[src/rtl/harvard_fetch.sv]
// Instruction-fetch stage: owns the PC, runs the instruction-memory read
// handshake, buffers one word for decode and applies delayed-branch redirects.
module harvard_fetch #(
    parameter logic [31:0] RESET_VECTOR = 32'hBFC00000,
    parameter logic [31:0] HALT_ADDRESS = 32'h00000000
) (
    input  logic        clk,
    input  logic        reset,
    output logic [31:0] instr_address,
    output logic        instr_read,
    input  logic        instr_waitrequest,
    input  logic [31:0] instr_readdata,
    output logic [31:0] instruction,
    output logic [31:0] instr_pc,
    output logic        instr_valid,
    input  logic        decode_ready,
    input  logic        branch_valid,
    input  logic [31:0] branch_target,
    output logic        active
);

    typedef enum logic [1:0] {
        START,
        FETCH,
        HOLD,
        HALTED
    } state_t;

    state_t      state_reg, state_next;
    logic [31:0] addr_reg, addr_next;
    logic [31:0] instr_reg, instr_next;
    logic [31:0] pc_reg, pc_next;
    logic [31:0] target_reg, target_next;
    logic        valid_reg, valid_next;
    logic        active_reg, active_next;
    logic        pending_reg, pending_next;
    logic [31:0] next_addr;

    // A pending redirect takes effect on the word after the delay slot.
    assign next_addr = pending_reg ? target_reg : pc_reg + 32'd4;

    always_comb begin
        state_next   = state_reg;
        addr_next    = addr_reg;
        instr_next   = instr_reg;
        pc_next      = pc_reg;
        target_next  = target_reg;
        valid_next   = valid_reg;
        active_next  = active_reg;
        pending_next = pending_reg;

        case (state_reg)
            START: begin
                state_next = FETCH;
            end
            FETCH: begin
                if (!instr_waitrequest) begin
                    instr_next = instr_readdata;
                    pc_next    = addr_reg;
                    valid_next = 1'b1;
                    state_next = HOLD;
                end
            end
            HOLD: begin
                if (decode_ready) begin
                    valid_next = 1'b0;
                    addr_next  = next_addr;
                    // A branch sitting in a delay slot is dropped.
                    if (pending_reg) begin
                        pending_next = 1'b0;
                    end else if (branch_valid) begin
                        pending_next = 1'b1;
                        target_next  = branch_target;
                    end
                    if (next_addr == HALT_ADDRESS) begin
                        state_next  = HALTED;
                        active_next = 1'b0;
                    end else begin
                        state_next = FETCH;
                    end
                end
            end
            HALTED: begin
                state_next = HALTED;
            end
            default: begin
                state_next = START;
            end
        endcase
    end

    always_ff @(posedge clk) begin
        if (!reset) begin
            state_reg   <= START;
            addr_reg    <= RESET_VECTOR;
            instr_reg   <= 32'd0;
            pc_reg      <= 32'd0;
            target_reg  <= 32'd0;
            valid_reg   <= 1'b0;
            active_reg  <= 1'b1;
            pending_reg <= 1'b0;
        end else begin
            state_reg   <= state_next;
            addr_reg    <= addr_next;
            instr_reg   <= instr_next;
            pc_reg      <= pc_next;
            target_reg  <= target_next;
            valid_reg   <= valid_next;
            active_reg  <= active_next;
            pending_reg <= pending_next;
        end
    end

    assign instr_address = addr_reg;
    assign instr_read    = (state_reg == FETCH);
    assign instruction   = instr_reg;
    assign instr_pc      = pc_reg;
    assign instr_valid   = valid_reg;
    assign active        = active_reg;

endmodule

[config.mk]
export PLATFORM = asap7
export DESIGN_NAME = harvard_fetch
export DESIGN_NICKNAME = d
export VERILOG_FILES = /design/src/rtl/harvard_fetch.sv
export SDC_FILE = /design/constraint.sdc
export NUM_CORES = 1
export LEC_CHECK = 0
export CAP_MARGIN = 20
export CORE_MARGIN = 1.5
export CORE_UTILIZATION = 63
export CORNER = WC
export CTS_CLUSTER_DIAMETER = 15
export DETAILED_ROUTE_END_ITERATION = 8
export DONT_BUFFER_PORTS = 1
export GPL_ROUTABILITY_DRIVEN = 0
export PLACE_DENSITY = 0.85
export SLEW_MARGIN = 20
export SYNTH_ARGS = -nofsm -noshare
export SYNTH_HDL_FRONTEND = slang
export SYNTH_SLANG_ARGS = --single-unit
[constraint.sdc]
# times in ps, capacitances in fF
create_clock -name clk -period 680 [get_ports clk]
set_clock_uncertainty 5 [all_clocks]
set_input_delay 34 -clock clk [delete_from_list [all_inputs] [get_ports clk]]
set_output_delay 34 -clock clk [all_outputs]
set_load 1 [all_outputs]
* Word level (Yosys, flattened, before mapping)
Index checks and enable logic that the tools add are counted.
Widths: inputs -> output; s select.
** Storage, ports and cells
- Bits in latches :: 0
- Memory bits (read-only) :: 0
- Memories :: 0
- Bits in registers :: 133
- Memory bits (writable) :: 0
- Input port bits :: 69
** Cells by class
- Shift operators :: 0
- Mux-type cells :: 10
- Div/mod/pow operators :: 0
- Add/subtract/negate cells :: 1
- Multipliers :: 0
- Magnitude comparators :: 0
- Equality and inequality tests :: 5
- Bitwise gates (word level) :: 2
- Reduce and logical (&&, ||, !) cells :: 9
** Operator list (number)
- $add 32x3->32 const B :: 1
- $logic_not 32->1 :: 1
- $mux 32 :: 1
- $pmux 2 s4 :: 1
- $mux 2 :: 3
- $reduce_and 2->1 :: 3
- $reduce_and 3->1 :: 2
- $eq 2x2->1 const B :: 2
- $mux 1 :: 4
- $ne 2x2->1 const B :: 2
- $reduce_and 4->1 :: 1
- $eq 2x1->1 const B :: 1
- $logic_not 2->1 :: 1
- $not 1->1 :: 2
- $pmux 1 s2 :: 1
- $reduce_bool 2->1 :: 1

* Logic depth before layout (Yosys ltp)
Gate-level depths: netlist of run 1.
- Word-level depth :: 6
- Depth in mapped cells :: 11

* Least setup slack after synthesis of run 1
OpenSTA, ideal clock, no wires.
- Path type :: register -> register
- Start point :: register pc_reg[4] (netlist: instr_pc[4])
- End point :: register state_reg[1]
- Period minus slack after synthesis :: 655.6 ps
- Cell stages (with the launch flop) :: 11
- Data required time :: 645.2 ps
- Arrival :: 620.8 ps
- Setup slack :: 24.4 ps
- Buffers on the path :: 2
- Library setup time :: 29.8 ps
- Path through :: DFFHQNx1 -> OR5x1 -> BUFx6f -> OR3x1 -> BUFx6f -> OR3x1 -> AO31x2 -> OR4x1 -> OR5x1 -> OR5x1 -> AOI221x1
** Between the ends
- Cells in the longest elaborated chain, start to end :: 6
** Ends and longest elaborated chain
- from (decl) :: line 32 : logic [31:0] pc_reg, pc_next;
- from (signal assigned) :: line 106 : pc_reg <= pc_next;
- $add 32x3->32 :: line 40 : assign next_addr = pending_reg ? target_reg : pc_reg + 32'd4;
- $mux 32 :: line 40
- $logic_not 32->1 :: line 75 : if (next_addr == HALT_ADDRESS) begin
- $mux 2 :: line 75
- $mux 2 :: line 65 : if (decode_ready) begin
- $pmux 2 s4 :: line 52 : case (state_reg)
- to (signal assigned) :: line 103 : state_reg <= state_next;
- to (decl) :: line 29 : state_t state_reg, state_next;
Every way passes these cells. The select of a mux whose other input is x is not followed.
A chain may end at the register's enable or synchronous reset.

* Worst setup path after layout of run 1
- Start point :: register pc_reg[6] (netlist: instr_pc[6])
- End point :: register state_reg[1]
Same word-level chain as after synthesis.

==> impl_metrics.py, run 1 <==
metrics = {
    "layout": {
        "num-nets-final": 989,
        "nFillCells": 612,
        "diodes": 0,
        "multi_input_area_sq_um": 45.9,
        "regArea_sq_um": 38.8,
        "drive_gt1_share_pct": 47.1,
        "synthToLayoutAreaGrowth_pct": 13.2,
        "final_core_util_pct": 73.2,
    },
    "drt": {
        "firstDrtPassIters": 4,
        "vias_per_cell": 7.46,
        "routed_wl_um": 2400,
        "wl_per_cell_um": 2.34,
        "antenna_left": 0,
        "dr.first_iter.drc_count": 239,
        "vias": 7647,
        "drc": 0,
    },
    "timing": {
        "timing.fmax_mhz": 1480,
        "relSlewSlack_pct": 23.7,
        "setup_viol": 0,
        "tightest_slew_ps": 244,
        "drv_slew": 0,
        "min_period_over_period_pct": 99.2,
        "fin_crit_ps": 674,
        "hold_viol": 0,
    },
    "die": {
        "design.portCount": 168,
        "die_x_um": 15.7,
        "initial_core_util_pct": 64.7,
        "core_area_sq_um": 158,
        "die_h_um": 15.7,
        "die-area_sq_um": 247,
        "rows": 46,
    },
    "cts": {
        "cts_tree": "done",
        "htree_levels": 4,
        "numCtsBuffers": 17,
        "cts_root_buf": "BUFx4",
        "cts.reportedPaths.clkPinSlew_ps": 22,
        "worstSkewPairLatency_ps": 123,
        "max-clock-path-buffers": 2,
        "cts_sinks": 133,
    },
    "logic_synthesis": {
        "syn_nets": 911,
        "syn_area_sq_um": 102,
        "synthCells": 842,
        "ys_seq_area_share_pct": 38.0,
        "synth.distinct_cells": 32,
        "yosysWarningCount": 1,
        "synth_seq_cells": 133,
        "postSynthAreaPerCell_sq_um": 0.121,
    },
    "setup_path": {
        "r2r-end": "state_reg[1]",
        "criticalPathCategory": "flop to flop",
        "reg2reg_depth": 9,
        "worstPathRequired_ps": 764,
        "regToRegSetupSlack_ps": 6,
        "cp.arrival_ps": 759,
        "r2r_start": "instr_pc[6]",
        "crit_fanout": 8,
        "cp-start-kind": "flop",
        "cp-end-kind": "flop",
    },
    "grt": {
        "grt_pass1_vias": 6792,
        "track_usage_pct": 11.2,
        "grt_pass1_wl_um": 3570,
        "grt_start_max_net_pins": 120,
        "overflow": 0,
    },
    "place": {
        "dpl.hpwl_um": 1510,
        "portBuffers": 0,
    },
    "hold_path": {
        "hp-class": "input pin to flop",
        "hold_path_end": "instr_address[26]",
        "min_from": "reset",
        "min_path_cells": 3,
    },
    "run": {
        "max-cap-violations": 0,
    },
    "power_and_ir_drop": {
        "ir_drop_uv": 1950,
        "p_leak_nw": 1540,
        "power_uw": 483,
        "p_per_area_mw_per_mm2": 4190,
    },
    "outcome": {
        "status": "completed",
    },
}
## cell type report
class / instances / area share (%)
Clock buffer: 28 / 4.75
Clock inverter: 4 / 0.253
Inverter: 108 / 4.09
Multi-Input combinational cell: 433 / 39.8
Sequential cell: 133 / 33.6
Tap cell: 92 / 2.32
Timing Repair Buffer: 227 / 15.2
## Yosys cell counts, drive strengths merged
cell,n,area [sq um]
NAND2,124,10.8
INV,108,4.72
OAI22,1,0.146
AO31,7,1.63
OR5,8,0.933
AOI21,2,0.233
DFFHQN,133,38.8
OA211,117,13.6
AND3,7,0.612
AO221,1,0.146
BUF,168,12.5
OA21,17,1.74
OA22,1,0.146
AND2,3,0.262
AO32,1,0.117
AND4,1,0.102
AO22,3,0.394
OR4,14,1.43
XNOR2,13,2.08
AO211,2,0.467
AOI221,1,0.204
OR3,19,1.66
OA31,1,0.219
NOR3,3,0.481
AO21,29,2.54
OAI21,9,1.05
AOI211,6,1.05
OR2,18,1.57
NOR2,25,2.19
## metrics by stage
stage | setup TNS, ps | hold WS, ps | setup slack, ps | std cells | area (sq um)
floorplan | 0 | 33.2 | 24.4 | 842 | 102
global placement | 0 | 34.3 | 27.3 | 788 | 94.0
finish | 0 | 3.18 | 5.68 | 1025 | 115
global route | -1.20 | 0.555 | -1.20 | 1025 | 115
CTS | 0 | -20.9 | 8.55 | 985 | 112
detailed placement | 0 | 35.0 | 18.6 | 788 | 94.0
## how the worst max path moves through the flow
| stage | start | to | slack [ps] |
|---|---|---|---|
| after floorplan | instr_pc[4] | state_reg[1] | 24 |
| after global placement | instr_pc[6] | state_reg[1] | 27 |
| after detailed placement | instr_pc[6] | state_reg[1] | 19 |
| after CTS | instr_pc[6] | state_reg[1] | 9 |
| after global routing | instr_pc[10] | state_reg[1] | -1 |
| final | instr_pc[6] | state_reg[1] | 6 |
## cells in the final DEF (no fill, tap or decap), types with 4 or more instances in the layout
master,instances
OA21x2,17
AOI211x1,6
AND3x1,7
OR4x1,14
BUFx10,17
NAND2x1,124
XNOR2x2,13
OA211x2,117
AO21x1,29
BUFx24,4
OR2x2,18
OAI21x1,9
OR3x1,19
INVx1,108
AO31x2,7
INVx3,4
DFFHQNx1,132
BUFx2,223
NOR2x1,25
OR5x1,8
## layer usage
metal  part of all wire (%)  wire (um)  GRT usage, %  up-vias
M3                       47       1140          22.1      650
M5                      4.2        100          3.47        0
M1                        -          -             -     2842
M4                       15        353          5.99      110
M6                        0          0             0        0
M2                       34        808          23.2     4045
M7                        0          0             0        -
## kinds of logic (layout without fill, tap and decap cells)
family          after synthesis  count (layout)  share of synthesized area, %
flops                       133             133                          38.0
xor+xnor                     13              13                          2.05
simple gates                222             222                          19.7
buf+inv                     276             367                          16.9
compound gates              198             198                          23.3
## timing repair
item	CTS	global route
setup endpoints to repair	0	1
hold endpoints to repair	127	36
setup buffers	0	2
hold buffers	165	36
## power by group
part / leakage [nW] / total, mW / switching (mW) / internal, mW
logic: 1060 / 0.0737 / 0.0334 / 0.0392
clock network: 116 / 0.202 / 0.0700 / 0.132
registers: 359 / 0.208 / 0.00917 / 0.198
total: 1540 / 0.483 / 0.113 / 0.369
## worst max-delay path, cell delays in order (launching register included)
cell and delay (ps):
DFFHQNx1 91, OR5x1 91, BUFx6f 41, OR4x1 64
XNOR2x2 46, AO221x1 43, OR5x1 75, OR5x1 78
OR5x1 79, AOI221x1 26
Note: power is estimated with default switching activity, not from simulation.
==> run 2: changes to the inputs <==
--- a/config.mk
+++ b/config.mk
@@ -5,15 +5,15 @@
 export SDC_FILE = /design/constraint.sdc
 export NUM_CORES = 1
 export LEC_CHECK = 0
-export CAP_MARGIN = 20
+export CAP_MARGIN = 15
 export CORE_MARGIN = 1.5
-export CORE_UTILIZATION = 63
+export CORE_UTILIZATION = 50
 export CORNER = WC
 export CTS_CLUSTER_DIAMETER = 15
 export DETAILED_ROUTE_END_ITERATION = 8
 export DONT_BUFFER_PORTS = 1
 export GPL_ROUTABILITY_DRIVEN = 0
-export PLACE_DENSITY = 0.85
+export PLACE_DENSITY = 0.72
 export SLEW_MARGIN = 20
 export SYNTH_ARGS = -nofsm -noshare
 export SYNTH_HDL_FRONTEND = slang
==> run 2 against run 1 <==
  * Combinational power down 0.7%
  * Register-to-register slack better by 6 ps
  * Global-route usage down 2.1 points
  * Sequential power about the same
  * Critical path type unchanged
  * Critical endpoint unchanged
  * Largest cell class unchanged
  * Highest routed layer unchanged
==> impl_metrics.py, run 2 (synthesized netlist as in run 1, its figures left out) <==
metrics = {
    "drt": {
        "dr.first_iter.drc_count": 216,
        "wl_m4_um": 312,
        "firstDrtPassIters": 4,
        "wl_m2_um": 935,
        "vias_per_cell": 7.08,
        "m3WireLength_um": 1030,
        "wl_per_cell_um": 2.29,
        "vias": 7353,
        "drc": 0,
        "routed_wl_um": 2380,
        "antenna_left": 0,
    },
    "timing": {
        "tightest_slew_ps": 236,
        "hold_viol": 0,
        "rsz0062_at_grt": "no",
        "final.setup.tns_ps": 0,
        "relSlewSlack_pct": 26.2,
        "min_period_over_period_pct": 98.3,
        "setup_viol": 0,
        "fin_hold_ws_ps": 5.91,
        "fin_crit_ps": 669,
        "timing.fmax_mhz": 1500,
        "drv_slew": 0,
    },
    "setup_path": {
        "cp.arrival_ps": 754,
        "r2r-end": "state_reg[1]",
        "reg2reg_depth": 10,
        "regToRegSetupSlack_ps": 11,
        "worstPathRequired_ps": 765,
        "cp-end-kind": "flop",
        "crit_fanout": 6,
        "criticalPathCategory": "flop to flop",
        "cp-start-kind": "flop",
        "r2r_start": "instr_pc[2]",
    },
    "hold_path": {
        "min_from": "decode_ready",
        "hold_path_end": "state_reg[1]",
        "hp-class": "input pin to flop",
        "min_path_cells": 5,
    },
    "place": {
        "dpl.hpwl_um": 1590,
        "portBuffers": 0,
        "dpl_cell_area_sq_um": 94.7,
    },
    "layout": {
        "num-nets-final": 993,
        "synthToLayoutAreaGrowth_pct": 13.6,
        "drive_gt1_share_pct": 47.2,
        "fin_area_sq_um": 116,
        "final_core_util_pct": 57.9,
        "most-common-layout-cells": "BUFx2 (222), DFFHQNx1 (132), NAND2x1 (124)",
        "layout_commonest_cell": "BUFx2",
        "diodes": 0,
    },
    "cts": {
        "htree_levels": 4,
        "cts_sinks": 133,
        "numCtsBuffers": 17,
        "cts_tree": "done",
        "cts_root_buf": "BUFx4",
        "cts.reportedPaths.clkPinSlew_ps": 22,
        "max-clock-path-buffers": 2,
        "worstSkewPairLatency_ps": 123,
    },
    "power_and_ir_drop": {
        "p_per_area_mw_per_mm2": 4270,
        "p_leak_nw": 1540,
        "ir_drop_uv": 1550,
    },
    "grt": {
        "grt_pass1_wl_um": 3510,
        "grt_start_max_net_pins": 120,
        "overflow": 0,
        "track_usage_pct": 9.14,
        "grt_pass1_vias": 6603,
    },
    "outcome": {
        "status": "completed",
    },
    "die": {
        "design.portCount": 168,
        "die_h_um": 17.3,
        "initial_core_util_pct": 50.9,
        "rows": 52,
        "core_area_sq_um": 200,
        "die_x_um": 17.3,
        "die-area_sq_um": 299,
    },
    "run": {
        "max-cap-violations": 0,
    },
}
run 2: metrics by stage:
| step | cells | worst slack [ps] | power [mW] |
|---|---|---|---|
| finish | 1039 | 11.4 | 0.495 |
| global route | 1039 | 0.183 | 0.508 |
| CTS | 1003 | 0.0713 | 0.494 |
| detailed placement | 805 | 8.22 | 0.267 |
| global placement | 805 | 15.9 | 0.267 |
| floorplan | 842 | 24.4 | 0.270 |
run 2: per-layer routing:
metal | track usage [%] | up-vias | part of all wire [%]
M5 | 3.32 | 0 | 4.3
M1 | - | 2848 | -
M4 | 4.29 | 93 | 13
M6 | 0 | 0 | 0
M7 | 0 | - | 0
M3 | 16.0 | 530 | 43
M2 | 21.5 | 3882 | 39
run 2: final cells by class:
class	instances	area, sq um
Clock inverter	2	0.175
Fill cell	962	84.3
Timing Repair Buffer	231	17.3
Inverter	108	4.72
Sequential cell	133	38.8
Multi-Input combinational cell	433	45.9
Clock buffer	28	5.93
Tap cell	104	3.03
run 2: worst max-delay path, cell delays in order, from the launching register on:
cell	delay, ps
DFFHQNx1	81
OR5x1	106
BUFx3	45
NOR3x1	42
BUFx3	54
AND4x1	53
AOI211x1	24
OR4x1	62
OR4x1	64
OR5x1	76
AOI221x1	23
run 2: worst max path at each step:
stage                         endpoint         from  cells after the start  slack, ps
after global routing      state_reg[1]  instr_pc[2]                      9        0.2
after global placement    state_reg[1]  instr_pc[6]                      9         16
final                     state_reg[1]  instr_pc[2]                     10         11
after CTS                 state_reg[1]  instr_pc[6]                      9       0.07
after floorplan           state_reg[1]  instr_pc[4]                     10         24
after detailed placement  state_reg[1]  instr_pc[6]                      9          8
run 2: repair_timing:
item                                    in CTS  in global routing
hold buffers                               168                 34
setup buffers                                0                  2
endpoints found under the setup margin       0                  1
endpoints found under the hold margin      127                 33
run 2: power by group:
group	total [mW]	internal (mW)	leakage, nW	switching [mW]
Clock	0.215	0.144	126	0.0713
Sequential	0.207	0.198	359	0.00856
Combinational	0.0732	0.0388	1050	0.0333
==> run 3: changes to the inputs <==
==> constraint.sdc (replaced) <==
# times in ps, capacitances in fF
create_clock -name clk -period 680 [get_ports clk]
set_clock_uncertainty 5 [all_clocks]
set_input_delay 34 -clock clk [delete_from_list [all_inputs] [get_ports clk]]
set_output_delay 34 -clock clk [all_outputs]
set_load 0.5 [all_outputs]
==> run 3 against run 2 <==
  * Critical path depth is 2 lower
  * Power hardly changed
  * Largest power group unchanged
  * Highest routed layer unchanged
  * Combinational power is 2% lower
  * Clock-buffer cell count stayed put
  * Largest cell class unchanged
  * Sequential share of layout area hardly changed
  * Fmax is 0.52% lower
==> impl_metrics.py, run 3 (synthesized netlist as in run 1, its figures left out) <==
metrics = {
    "timing": {
        "rsz0062_at_grt": "yes",
        "min_period_over_period_pct": 98.8,
        "fin_ws_ps": 7.87,
        "setup_viol": 0,
        "fin_crit_ps": 672,
        "fin_hold_ws_ps": 5.56,
        "timing.fmax_mhz": 1490,
        "drv_slew": 0,
        "hold_viol": 0,
        "tightest_slew_ps": 247,
        "final.setup.tns_ps": 0,
        "relSlewSlack_pct": 22.8,
    },
    "setup_path": {
        "cpMostUsedCell": "OR5x1",
        "crit_chain": "OR5x1 -> OR3x1 -> OR5x1 -> OA211x2 -> OR4x1 -> OR4x1 -> OR5x1 -> AOI221x1",
        "crit_slowest_cell": "OR5x1",
        "critPathBufInv": 0,
        "cp-start-kind": "flop",
        "cp.depth": 8,
        "cp_top_family": "simple AND/OR/NAND/NOR gates",
        "criticalPathCategory": "flop to flop",
        "slowest_delay_ps": 108,
        "cp-end-kind": "flop",
        "startpoint": "instr_pc[6]",
        "regToRegSetupSlack_ps": 8,
        "cp.arrival_ps": 758,
        "r2r-end": "state_reg[1]",
        "worstPathRequired_ps": 765,
        "r2r_start": "instr_pc[6]",
        "crit_fanout": 6,
        "reg2reg_depth": 8,
        "cp-endpoint": "state_reg[1]",
    },
    "power_and_ir_drop": {
        "power_frac_comb_pct": 14.4,
        "ir_drop_uv": 1750,
        "sw_frac_of_total_pct": 22.6,
        "power_uw": 496,
        "p_per_area_mw_per_mm2": 4270,
        "p_seq_share_pct": 41.8,
        "p_leak_nw": 1540,
        "p_sw_uw": 112,
        "clkPwrFrac_pct": 43.8,
        "p_int_uw": 382,
    },
    "hold_path": {
        "hp-class": "input pin to flop",
    },
    "grt": {
        "track_usage_pct": 9.22,
        "overflow": 0,
        "grt_start_max_net_pins": 119,
        "grt_pass1_wl_um": 3540,
        "grt_pass1_vias": 6583,
    },
    "layout": {
        "multi_input_area_sq_um": 45.9,
        "final_core_util_pct": 57.9,
        "num-nets-final": 994,
        "most-common-layout-cells": "BUFx2 (226), DFFHQNx1 (132), NAND2x1 (124)",
        "nFillCells": 918,
        "synthToLayoutAreaGrowth_pct": 13.7,
        "drive_gt1_share_pct": 47.2,
        "layout_commonest_cell": "BUFx2",
        "regArea_sq_um": 38.8,
        "diodes": 0,
        "fin_area_sq_um": 116,
        "instances_no_fill": 1040,
    },
    "outcome": {
        "status": "completed",
    },
    "place": {
        "dp.cells": 805,
        "dpl_cell_area_sq_um": 94.7,
        "portBuffers": 0,
        "place_ws_ps": 7.19,
        "dpl.hpwl_um": 1590,
    },
    "run": {
        "max-cap-violations": 0,
    },
    "cts": {
        "numCtsBuffers": 17,
        "cts.reportedPaths.clkPinSlew_ps": 22,
        "worstSkewPairLatency_ps": 124,
        "htree_levels": 4,
        "cts_root_buf": "BUFx4",
        "cts_tree": "done",
        "cts_sinks": 133,
        "max-clock-path-buffers": 2,
    },
    "die": {
        "rows": 52,
        "die_h_um": 17.3,
        "die-area_sq_um": 299,
        "initial_core_util_pct": 50.9,
        "core_area_sq_um": 200,
        "design.portCount": 168,
        "die_x_um": 17.3,
    },
    "drt": {
        "dr.first_iter.drc_count": 151,
        "vias": 7331,
        "firstDrtPassIters": 4,
        "antenna_left": 0,
        "routed_wl_um": 2390,
        "drc": 0,
        "vias_per_cell": 7.05,
        "wl_per_cell_um": 2.30,
    },
}
==> run 3: cell type report <==
| cell class | instances | share of cell area [%] |
|---|---|---|
| clock buffers | 28 | 5.16 |
| clock inverters | 2 | 0.151 |
| inverters | 108 | 4.07 |
| multi-input cells | 433 | 39.6 |
| flip-flops and latches | 133 | 33.5 |
| well taps | 104 | 2.62 |
| repair buffers | 232 | 14.9 |
==> run 3: worst register-to-register path: stages (launching register included) <==
cell and delay (ps):
DFFHQNx1 81, OR5x1 108, OR3x1 76, OR5x1 76
OA211x2 62, OR4x1 64, OR4x1 64, OR5x1 78
AOI221x1 26
==> run 3: per-layer routing <==
metal	share of wire (%)	wire (um)	track usage, %
M4	13	316	4.62
M6	0	0	0
M5	3.7	89	2.85
M2	40	953	22.0
M7	0	0	0
M3	43	1030	16.0
==> run 3: repair_timing <==
action | 4_1_cts | 5_1_grt
setup buffers | 1 | 2
endpoints found under the setup margin | 1 | 1
hold buffers | 168 | 34
pin swaps | 1 | 5
hold endpoints to repair | 119 | 34
==> run 3: how the worst min path moves through the flow <==
stage	from	to	slack (ps)	cells after the start
2_1_floorplan	instr_waitrequest	state_reg[1]	33	1
3_3_place_gp	instr_waitrequest	state_reg[1]	34	1
3_5_place_dp	instr_waitrequest	state_reg[1]	35	1
6_report	decode_ready	state_reg[1]	6	5
4_1_cts	instr_waitrequest	state_reg[1]	-21	4
5_1_grt	instr_waitrequest	state_reg[1]	0.7	5
==> run 3: power by group through the flow <==
| stage | combinational (mW) | sequential, mW | clock (mW) |
|---|---|---|---|
| 2_1_floorplan | 0.0567 | 0.212 | 0 |
| 3_3_place_gp | 0.0524 | 0.212 | 0 |
| 3_5_place_dp | 0.0531 | 0.213 | 0 |
| 4_1_cts | 0.0681 | 0.207 | 0.219 |
| 5_1_grt | 0.0753 | 0.207 | 0.225 |
| 6_report | 0.0714 | 0.207 | 0.217 |
